--- config.mk ---
export PLATFORM = asap7
export DESIGN_NAME = outstream_check_flat
export DESIGN_NICKNAME = d
export VERILOG_FILES = /design/src/rtl/outstream_check_if.sv /design/src/rtl/outstream_check.sv /design/src/flat_wrapper.sv
export SDC_FILE = /design/constraint.sdc
export NUM_CORES = 1
export LEC_CHECK = 0
export ABC_AREA = 1
export BUFFER_PORTS_ARGS = -buffer_cell BUFx2_ASAP7_75t_R
export CAP_MARGIN = 20
export CORE_ASPECT_RATIO = 1.5
export CORE_UTILIZATION = 55
export CORNER = BC
export CTS_CLUSTER_DIAMETER = 8
export DETAILED_ROUTE_END_ITERATION = 10
export PLACE_DENSITY = 0.78
export SLEW_MARGIN = 20
export SYNTH_ARGS = -nofsm -noshare
export SYNTH_HDL_FRONTEND = slang
export SYNTH_SLANG_ARGS = --single-unit
--- constraint.sdc ---
# times in ps, capacitances in fF
create_clock -name clk -period 670 [get_ports clk]
set_input_delay 33.5 -clock clk [delete_from_list [all_inputs] [get_ports clk]]
set_output_delay 33.5 -clock clk [all_outputs]
set_load 0.5 [all_outputs]
--- src/rtl/outstream_check_if.sv ---
// Word-stream handshake between a stream source and the receiver.
// The source drives write/data; the receiver answers with rready.
interface outstream_check_if #(
    parameter int WIDTH = 11
);
    logic             write;
    logic [WIDTH-1:0] data;
    logic             rready;

    modport master (
        output write,
        output data,
        input  rready
    );

    modport slave (
        input  write,
        input  data,
        output rready
    );
endinterface

--- src/rtl/outstream_check.sv ---
// Stream receiver: captures words in order, checks them against an
// expected table, and reports done/pass/first-mismatch/overflow.
module outstream_check #(
    parameter int DEPTH = 64,
    parameter int WIDTH = 11
) (
    input  logic                         clk,
    input  logic                         rst,
    input  logic                         clear_i,
    input  logic                         stall_i,
    input  logic [5:0]                   length_i,
    input  logic [DEPTH-1:0][WIDTH-1:0]  expected_i,
    outstream_check_if.slave             s,
    input  logic [5:0]                   rd_addr_i,
    output logic [WIDTH-1:0]             rd_data_o,
    output logic [6:0]                   count_o,
    output logic                         done_o,
    output logic                         pass_o,
    output logic                         mismatch_o,
    output logic [5:0]                   err_idx_o,
    output logic                         overflow_o
);

    typedef enum logic {
        RECV = 1'b0,
        DONE = 1'b1
    } state_t;

    state_t           state_q, state_d;
    logic [6:0]       count_q, count_d;
    logic             rready_q, rready_d;
    logic             done_q, done_d;
    logic             pass_q, pass_d;
    logic             mismatch_q, mismatch_d;
    logic [5:0]       err_idx_q, err_idx_d;
    logic             overflow_q, overflow_d;
    logic [WIDTH-1:0] mem_q [DEPTH];
    logic             xfer;

    // rready is only ever high in RECV, so this is the whole transfer rule.
    assign xfer = s.write && rready_q;

    // Next-state and next-output computation for the receive FSM.
    always_comb begin
        state_d    = state_q;
        count_d    = count_q;
        done_d     = done_q;
        pass_d     = pass_q;
        mismatch_d = mismatch_q;
        err_idx_d  = err_idx_q;
        overflow_d = overflow_q;
        rready_d   = 1'b0;
        unique case (state_q)
            RECV: begin
                if (xfer) begin
                    count_d = count_q + 7'd1;
                    if (s.data != expected_i[count_q[5:0]] && !mismatch_q) begin
                        mismatch_d = 1'b1;
                        err_idx_d  = count_q[5:0];
                    end
                end
                if (count_d == {1'b0, length_i}) begin
                    state_d = DONE;
                    done_d  = 1'b1;
                    pass_d  = !mismatch_d;
                end
                rready_d = !stall_i && (count_d < {1'b0, length_i});
            end
            DONE: begin
                if (s.write) begin
                    overflow_d = 1'b1;
                end
            end
            default: state_d = RECV;
        endcase
    end

    // State and registered outputs; clear behaves like a clocked reset.
    always_ff @(posedge clk or posedge rst) begin
        if (rst) begin
            state_q    <= RECV;
            count_q    <= '0;
            rready_q   <= 1'b0;
            done_q     <= 1'b0;
            pass_q     <= 1'b0;
            mismatch_q <= 1'b0;
            err_idx_q  <= '0;
            overflow_q <= 1'b0;
        end else if (clear_i) begin
            state_q    <= RECV;
            count_q    <= '0;
            rready_q   <= 1'b0;
            done_q     <= 1'b0;
            pass_q     <= 1'b0;
            mismatch_q <= 1'b0;
            err_idx_q  <= '0;
            overflow_q <= 1'b0;
        end else begin
            state_q    <= state_d;
            count_q    <= count_d;
            rready_q   <= rready_d;
            done_q     <= done_d;
            pass_q     <= pass_d;
            mismatch_q <= mismatch_d;
            err_idx_q  <= err_idx_d;
            overflow_q <= overflow_d;
        end
    end

    // Capture memory keeps its contents across reset; clear blocks the write.
    always_ff @(posedge clk) begin
        if (xfer && !clear_i && !rst) begin
            mem_q[count_q[5:0]] <= s.data;
        end
    end

    assign s.rready   = rready_q;
    assign rd_data_o  = mem_q[rd_addr_i];
    assign count_o    = count_q;
    assign done_o     = done_q;
    assign pass_o     = pass_q;
    assign mismatch_o = mismatch_q;
    assign err_idx_o  = err_idx_q;
    assign overflow_o = overflow_q;

endmodule
--- src/flat_wrapper.sv ---
// flat-port wrapper written by rule: the top's interface ports become plain ports
module outstream_check_flat 
#(
    parameter int DEPTH = 64,
    parameter int WIDTH = 11
)
  (clk, rst, clear_i, stall_i, length_i, expected_i, rd_addr_i, rd_data_o, count_o, done_o, pass_o, mismatch_o, err_idx_o, overflow_o, s_write, s_data, s_rready);
  outstream_check_if #(.WIDTH(WIDTH)) s_i ();
  input  logic clk;
  input  logic rst;
  input  logic clear_i;
  input  logic stall_i;
  input  logic [5:0] length_i;
  input  logic [DEPTH-1:0][WIDTH-1:0] expected_i;
  input  logic [5:0] rd_addr_i;
  output logic [WIDTH-1:0] rd_data_o;
  output logic [6:0] count_o;
  output logic done_o;
  output logic pass_o;
  output logic mismatch_o;
  output logic [5:0] err_idx_o;
  output logic overflow_o;
  input wire logic [$bits(s_i.write)-1:0] s_write;
  input wire logic [$bits(s_i.data)-1:0] s_data;
  output wire logic [$bits(s_i.rready)-1:0] s_rready;
  assign s_i.write = s_write;
  assign s_i.data = s_data;
  assign s_rready = s_i.rready;
  outstream_check #(.DEPTH(DEPTH), .WIDTH(WIDTH)) u_core (.clk(clk), .rst(rst), .clear_i(clear_i), .stall_i(stall_i), .length_i(length_i), .expected_i(expected_i), .s(s_i), .rd_addr_i(rd_addr_i), .rd_data_o(rd_data_o), .count_o(count_o), .done_o(done_o), .pass_o(pass_o), .mismatch_o(mismatch_o), .err_idx_o(err_idx_o), .overflow_o(overflow_o));
endmodule
==> results.ini, run 1 <==
[sta]
rsz0062_at_grt=false
fmax_ghz=1.98
hold_viol=0
worst_pin_slew_ps=314
timing.final.crit_period_ps=504
setup_viol=0
period_share_pct=75.2
slew_headroom_pct=1.76
slew_viol_final=0
fin_skew_ps=6.16
setup_tns_ps=0

[cts]
cts_tree=built
clkTransAtPathRegs_ps=15
root_buffer=BUFx16f
cts-htree-levels=2
insertion_delay_ps=68
cts.sinks=723
numCtsBuffers=35
max-clock-path-buffers=3

[min_path]
hold_class=input pin to asynchronous set/reset pin

[yosys]
yosys_most_used_dff=DFFHQNx1
ys_top_cells_by_count=AO21x1, NAND2x1, NOR2x1
netlist_area_um2=692
ys_seq_area_share_pct=30.7
synth_top_area_share_pct=29.7
synthCells=5967
synth_area_leader_cell=DFFHQNx1
ys_ff_latch=723
postSynthAreaPerCell_um2=0.116
ys_types=41
async_flop_share_pct=2.63
synth.most_common_cell=AO21x1
synth.area.top_cells=DFFHQNx1, AO21x1, NAND2x1
yosysWarnings=1

[route]
wl_m3_um=10400
firstDrtPassIters=6
wl_um=20500
dr_total_vias=54000
avgViaCountPerCell=7.98
ant_nets=0
wl_m2_um=6170
dr.first_iter.drc_count=1063
wl_m4_um=2600
wl_per_cell_um=3.04
drc=0

[setup_path]
critPathSlowestCell=DFFASRHQNx1
critPathCaptureType=flip-flop
crit_fanout=52
slowest_delay_ps=84
crit_type=flip-flop to flip-flop
worstPathCellList=INVx8, BUFx3, NAND2x1, AOI21x1, OAI21x1, AOI21x1, NOR2x1, INVx1, OAI21x1, AOI21x1, NOR2x1, NOR2x1, NAND2x1, NOR2x1, AOI21x1, AOI21x1, NAND2x1, NAND2x1
cp.arrival_ps=566
cpMostUsedCell=AOI21x1
worst_setup_path_start_kind=flip-flop
cp.required_ps=732

[final_layout]
final_cells=6765
drive_gt1_share_pct=26.1
n_antenna_cell=0
synthToLayoutAreaGrowth_pct=7.90
final_core_util_pct=59.8
stdcell_area_um2=747
final_nets=7071

[floorplanning]
fp.coreArea_um2=1250
rows=160
initial_utilization_pct=55.5
dieHeight_um=45.4
io-pin-count=761
die_area_um2=1410
fp.dieW_um=31.0

[power_and_ir_drop]
p_sw_mw=1.01
powerDensity_nw_per_um2=5030
power_report.internal_total_mw=2.74
power_leakage_nw=472
pwr-share-clk_pct=38.2
power_frac_seq_pct=43.3
power_frac_comb_pct=18.6
ir_drop_mv=2.87
p_sw_share_pct=26.9

[global_route]
grt_use_total_pct=17.0
grt_pass1_wl_um=29300
grt_pass1_vias=47900
grt_overflow_total=0
grt_max_degree=118

[place]
gp_congestion=0.673
dp.cells=6694
place_area_um2=724
hpwl_um=15100
io_buffers=760

[outcome]
outcome=completed

[run]
cap_violations=0

-- routing by layer --
metal  track usage [%]  vias to the layer above  share of wire [%]
M7                   0                        -                  0
M5                6.62                       10                6.5
M3                37.0                     4017                 51
M2                33.0                    29200                 30
M6                   0                        0             0.0097
M4                5.92                      623                 13
M1                   -                    20200                  -
-- layout make-up --
cell class / instances / area, µm²
Clock buffer: 49 / 18.2
Multi-Input combinational cell: 4317 / 418
Tie cell: 19 / 0.831
Fill cell: 6919 / 501
Timing Repair Buffer: 840 / 64.7
Inverter: 403 / 18.0
Clock inverter: 13 / 2.60
Tap cell: 401 / 11.7
Sequential cell: 723 / 212
-- metrics by stage --
step / hold WS (ps) / setup slack, ps / total power [mW]
after floorplan: 35.4 / 371 / 2.19
after global placement: 44.1 / 164 / 2.36
after detailed placement: 44.0 / 160 / 2.37
after CTS: 4.80 / 157 / 3.74
after global routing: 12.5 / 148 / 3.80
final: 12.6 / 166 / 3.75
-- layout by cell type (no fill, tap or decap), types with 2 or more instances in the layout --
cell          instances
CKINVDCx5p33          3
XOR2x2                9
AND3x1               34
BUFx24               34
INVx1               393
DFFHQNx1            704
OA21x2              572
NAND3x1              54
OR3x1                 3
AO21x1              993
OR2x2                69
NOR3x1               51
BUFx6f               20
AOI211x1             52
TIEHIx1              19
NOR2x1              863
BUFx16f              10
OAI21x1             243
AOI22x1              13
OA211x2               2
INVx2                 3
AOI21x1             334
BUFx3                52
INVx3                11
NAND2x1             906
NOR2x2                3
DFFASRHQNx1          19
BUFx12                5
OAI22x1               9
AND2x2               85
NAND2x2               2
AO22x1                8
BUFx2               763
OA22x2                7
BUFx4f                4
-- repair_timing --
item                      CTS  global route
hold buffers                4             0
setup buffers               0             0
hold endpoints to repair   28             0
resized for setup           0             0
-- flip-flops by register name, summed over array words and instances, names as in the netlist --
register / count
u_core.mismatch_o: 1
u_core.mem_q: 704
u_core.s.rready: 1
u_core.pass_o: 1
u_core.count_o: 7
u_core.done_o: 1
u_core.overflow_o: 1
u_core.state_q: 1
u_core.err_idx_o: 6
-- critical path: cells and delay by family, from the launching register on --
family,cells,cell delay (ps)
and+or+nand+nor,8,106
DFF,1,84
buffers and inverters,3,95
AOI/OAI and AO/OA,7,128
-- path summary, 6_finish.rpt --
kind,endpoint,from,slack [ps],cells past startpoint
min reg2reg,u_core.mem_q[40][5],u_core.mem_q[40][5],45,2
min,u_core.overflow_o,rst,13,3
max in group asynchronous,u_core.count_o[5],rst,631,3
min in group clk,u_core.s.rready,length_i[4],14,3
max reg2reg,u_core.err_idx_o[1],u_core.count_o[0],166,18
max,u_core.err_idx_o[1],u_core.count_o[0],166,18
-- cell families after synthesis --
logic type	synth area share [%]
buffers and inverters	8.86
adder cells (fa/ha/maj)	0.0190
XOR/XNOR	0.232
AO/OA/AOI/OAI	32.8
other	0.00632
AND/OR/NAND/NOR	27.3
flip-flops	30.7
-- power by group through the flow --
| stage | Combinational (mW) | Clock, mW | Sequential (mW) |
|---|---|---|---|
| 3_5_place_dp | 0.683 | 0 | 1.68 |
| 2_1_floorplan | 0.503 | 0 | 1.68 |
| 3_3_place_gp | 0.680 | 0 | 1.68 |
| 5_1_grt | 0.714 | 1.47 | 1.62 |
| 6_report | 0.697 | 1.43 | 1.62 |
| 4_1_cts | 0.684 | 1.43 | 1.63 |
(Power assumes the default switching activity.)
==> run 2, diff against run 1 <==
==> constraint.sdc (replaced) <==
# times in ps, capacitances in fF
create_clock -name clk -period 490 [get_ports clk]
set_input_delay 24.5 -clock clk [delete_from_list [all_inputs] [get_ports clk]]
set_output_delay 24.5 -clock clk [all_outputs]
set_load 0.5 [all_outputs]
==> results.ini, run 2 (same netlist as run 1, synthesis figures left out) <==
[floorplanning]
fp.coreArea_um2=1250
initial_utilization_pct=55.5
rows=160
dieHeight_um=45.4
die_area_um2=1410
fp.dieW_um=31.0
io-pin-count=761

[route]
wl_m2_um=6010
wl_m3_um=10200
drc=0
wl_per_cell_um=3.02
ant_nets=0
dr_total_vias=53800
avgViaCountPerCell=7.91
wl_um=20500
wl_m4_um=2740
firstDrtPassIters=4
dr.first_iter.drc_count=883

[setup_path]
crit_fanout=55
crit_type=flip-flop to flip-flop
critPathCaptureType=flip-flop
rr_worst_depth=20
cp.arrival_ps=540
worstPathCellList=BUFx6f, BUFx6f, BUFx6f, NAND2x1, AOI21x1, OAI21x1, AOI21x1, NOR2x1, NAND2x1, NOR2x1, OAI21x1, NAND2x1, NOR2x1, NAND2x1, NOR2x1, AOI21x1, AOI21x1, NAND2x1, NAND2x1, BUFx2
critPathSlowestCell=DFFASRHQNx1
slowest_delay_ps=61
worst_setup_path_start_kind=flip-flop
cp.required_ps=554
cpMostUsedCell=NAND2x1

[final_layout]
mostFrequentLayoutCell=AO21x1
n_antenna_cell=0
largest_register_ffs=704
synthToLayoutAreaGrowth_pct=8.47
final_cell_mix=AO21x1, NAND2x1, NOR2x1, BUFx2, DFFHQNx1
fillers=6863
final_nets=7114
drive_gt1_share_pct=26.6

[power_and_ir_drop]
finalPower_mw=5.17
ir_drop_mv=5.50
powerDensity_nw_per_um2=6890
power_leakage_nw=476

[cts]
clkTransAtPathRegs_ps=16
numCtsBuffers=35
insertion_delay_ps=69
cts.sinks=723
cts-htree-levels=2
max-clock-path-buffers=3
cts_resized=0
root_buffer=BUFx16f
cts_tree=built

[sta]
whs_ps=11.9
fin_skew_ps=7.35
setup_viol=0
slew_viol_final=0
rsz0062_at_grt=false
period_share_pct=97.1
worst_pin_slew_ps=253
slew_headroom_pct=20.8
setup_tns_ps=0
hold_viol=0
fmax_ghz=2.10
timing.final.crit_period_ps=476

[min_path]
hold-path-cell-count=2
hold_class=input pin to flip-flop

[global_route]
grt_use_total_pct=17.0
grt_pass1_vias=48800
grt_max_degree=83
grt_overflow_total=0
grt_pass1_wl_um=29400

[place]
io_buffers=760
hpwl_um=15300
gp_congestion=0.647

[outcome]
outcome=completed

[run]
cap_violations=0

## run 2: cell types whose count changed in the layout (fill, tap and decap cells not counted), sizes merged
cell / change
BUF: +44
CKINVDC: -1
## run 2: where the power goes
group          internal [mW]  switching, mW
clock network           1.16          0.840
logic                  0.403          0.543
registers               2.21        0.00810
## run 2: final timing paths
| path | from | endpoint | slack (ps) |
|---|---|---|---|
| min in group asynchronous | rst | u_core.overflow_o | 13 |
| max in group asynchronous | rst | u_core.count_o[5] | 459 |
| max reg2reg | u_core.count_o[0] | u_core.err_idx_o[2] | 14 |
| min | s_data[6] | u_core.mem_q[53][6] | 12 |
| min reg2reg | u_core.mem_q[56][9] | u_core.mem_q[56][9] | 45 |
| max | u_core.count_o[0] | u_core.err_idx_o[2] | 14 |
## run 2: timing repair
item / 4_1_cts / 5_1_grt
setup buffers: 0 / 0
endpoints found under the hold margin: 32 / 0
setup endpoints to repair: 0 / 0
hold buffers: 11 / 0
## run 2: cell type report
type | instances | area (µm²) | area share (%)
tie | 19 | 0.831 | 0.111
multi-input combinational | 4317 | 418 | 55.7
timing repair buffer | 883 | 68.3 | 9.10
tap | 401 | 11.7 | 1.56
clock buffer | 50 | 18.7 | 2.49
inverter | 403 | 18.0 | 2.39
sequential | 723 | 212 | 28.3
clock inverter | 12 | 2.51 | 0.334
## run 2: stage by stage
stage / setup slack, ps / utilization, % / area (µm²) / std cells
finish: 14.0 / 60.2 / 751 / 6808
global route: 4.41 / 60.2 / 751 / 6808
CTS: 42.1 / 60.1 / 750 / 6806
detailed placement: 59.2 / 58.3 / 728 / 6733
global placement: 62.1 / 58.3 / 728 / 6733
floorplan: 191 / - / 693 / 5985
## run 2: critical path, delay by kind of cell (launching register included)
family / cells / cell delay (ps)
simple gates: 10 / 135
buf+inv: 4 / 117
compound gates: 6 / 91
flops: 1 / 61
## run 2: routing by layer
metal,GRT usage [%],vias up,share of wire (%)
M1,-,20300,-
M2,33.0,28900,29
M3,36.0,3972,50
M4,6.16,659,13
M5,8.07,7,7.7
M6,0,0,0.019
M7,0,-,0
==> run 3, diff against run 2 <==
--- a/config.mk
+++ b/config.mk
@@ -14,6 +14,7 @@
 export CTS_CLUSTER_DIAMETER = 8
 export DETAILED_ROUTE_END_ITERATION = 10
 export PLACE_DENSITY = 0.78
+export SETUP_SLACK_MARGIN = 50.0
 export SLEW_MARGIN = 20
 export SYNTH_ARGS = -nofsm -noshare
 export SYNTH_HDL_FRONTEND = slang
==> results.ini, run 3 (same netlist as run 1, synthesis figures left out) <==
[outcome]
outcome=completed

[final_layout]
fillers=6857
synthToLayoutAreaGrowth_pct=8.63
multi_input_area_um2=418
drive_gt1_share_pct=26.7
seq_area_um2=212
mostFrequentLayoutCell=AO21x1
largest_register_ffs=704
final_cells=6816
final_nets=7122
final_cell_mix=AO21x1, NAND2x1, NOR2x1, BUFx2, DFFHQNx1
n_antenna_cell=0

[sta]
setup_viol=0
worst_pin_slew_ps=241
rsz0062_at_grt=false
slew_headroom_pct=24.8
fin_skew_ps=7.22
setup_tns_ps=0
whs_ps=12.2
hold_viol=0
fin_ws_ps=68.2
slew_viol_final=0
timing.final.crit_period_ps=422
fmax_ghz=2.37
period_share_pct=86.1

[route]
drc=0
dr.first_iter.drc_count=951
wl_um=20500
avgViaCountPerCell=7.89
wl_per_cell_um=3.01
firstDrtPassIters=4
ant_nets=0
dr_total_vias=53800

[floorplanning]
fp.dieW_um=31.0
initial_utilization_pct=55.5
dieHeight_um=45.4
io-pin-count=761
rows=160
fp.coreArea_um2=1250
die_area_um2=1410

[cts]
insertion_delay_ps=69
numCtsBuffers=35
cts.sinks=723
clkTransAtPathRegs_ps=17
root_buffer=BUFx16f
cts-htree-levels=2
cts_tree=built
max-clock-path-buffers=3

[setup_path]
worst_setup_path_start_kind=flip-flop
critPathCaptureType=flip-flop
critPathSlowestCell=DFFASRHQNx1
cp.required_ps=552
cp_top_family=compound AO/OA/AOI/OAI gates
worst-path-buf-inv=4
cpMostUsedCell=AOI21x1
slowest_delay_ps=39
cp.arrival_ps=484
worstPathCellList=BUFx3, BUFx6f, BUFx6f, NAND2x1, AOI21x1, OAI21x1, AOI21x1, NOR2x1, INVx1, OAI21x1, AOI21x1, NOR2x1, NOR2x1, NAND2x1, NOR2x1, AOI21x1, AOI21x1, NAND2x1, NAND2x1
crit_type=flip-flop to flip-flop
crit_fanout=60

[place]
io_buffers=760
dp.cells=6733
gp_congestion=0.647
dpl_worst_slack_ps=59.2
hpwl_um=15300

[power_and_ir_drop]
power_leakage_nw=478
powerDensity_nw_per_um2=6880
ir_drop_mv=5.50

[run]
cap_violations=0

[global_route]
grt_pass1_wl_um=29400
grt_pass1_vias=48800
grt_use_total_pct=17.0
grt_max_degree=83
grt_overflow_total=0

[min_path]
hold_class=input pin to asynchronous set/reset pin

run 3: final cells by class:
type	count	area share, %
multi-input cells	4317	55.6
flip-flops and latches	723	28.3
repair buffers	891	9.23
clock buffers	50	2.48
inverters	403	2.39
well taps	401	1.56
clock inverters	12	0.334
tie cells	19	0.111
run 3: repair_timing:
action / CTS / global route
endpoints found under the setup margin: 0 / 7
resized for setup: 0 / 6
setup buffers: 0 / 7
endpoints found under the hold margin: 32 / 0
hold buffers: 10 / 0
run 3: through the flow:
| stage | utilization [%] | power, mW | area [µm²] |
|---|---|---|---|
| floorplan | - | 2.99 | 693 |
| CTS | 60.1 | 5.16 | 750 |
| detailed placement | 58.3 | 3.23 | 728 |
| global route | 60.2 | 5.25 | 752 |
| global placement | 58.3 | 3.23 | 728 |
| finish | 60.2 | 5.17 | 752 |
run 3: report_power, final:
part           internal [mW]  total, mW  switching (mW)
Sequential              2.21       2.22         0.00747
Clock                   1.16       2.01           0.841
Combinational          0.404      0.949           0.544
run 3: worst paths after layout:
| kind | start | to | slack, ps | cells after the start |
|---|---|---|---|---|
| worst max-delay path | u_core.count_o[0] | u_core.err_idx_o[3] | 68 | 19 |
| worst min-delay path | rst | u_core.overflow_o | 12 | 5 |
| worst max register to register | u_core.count_o[0] | u_core.err_idx_o[3] | 68 | 19 |
| worst min register to register | u_core.mem_q[56][9] | u_core.mem_q[56][9] | 45 | 2 |
| max in group asynchronous | rst | u_core.count_o[5] | 458 | 5 |
| min in group clk | s_data[4] | u_core.mem_q[43][4] | 13 | 3 |
run 3: layer usage:
metal / routed length, µm / share of wire (%) / GRT usage (%) / up-vias
M7: 0 / 0 / 0 / -
M6: 4 / 0.019 / 0 / 0
M5: 1600 / 7.8 / 8.07 / 8
M4: 2740 / 13 / 6.16 / 668
M3: 10200 / 50 / 36.0 / 3975
M2: 6020 / 29 / 33.0 / 28800
M1: - / - / - / 20300
run 3: worst min-delay path: stages:
cell and delay, ps:
BUFx2 10, BUFx2 14, BUFx2 15, INVx1 11
BUFx3 28
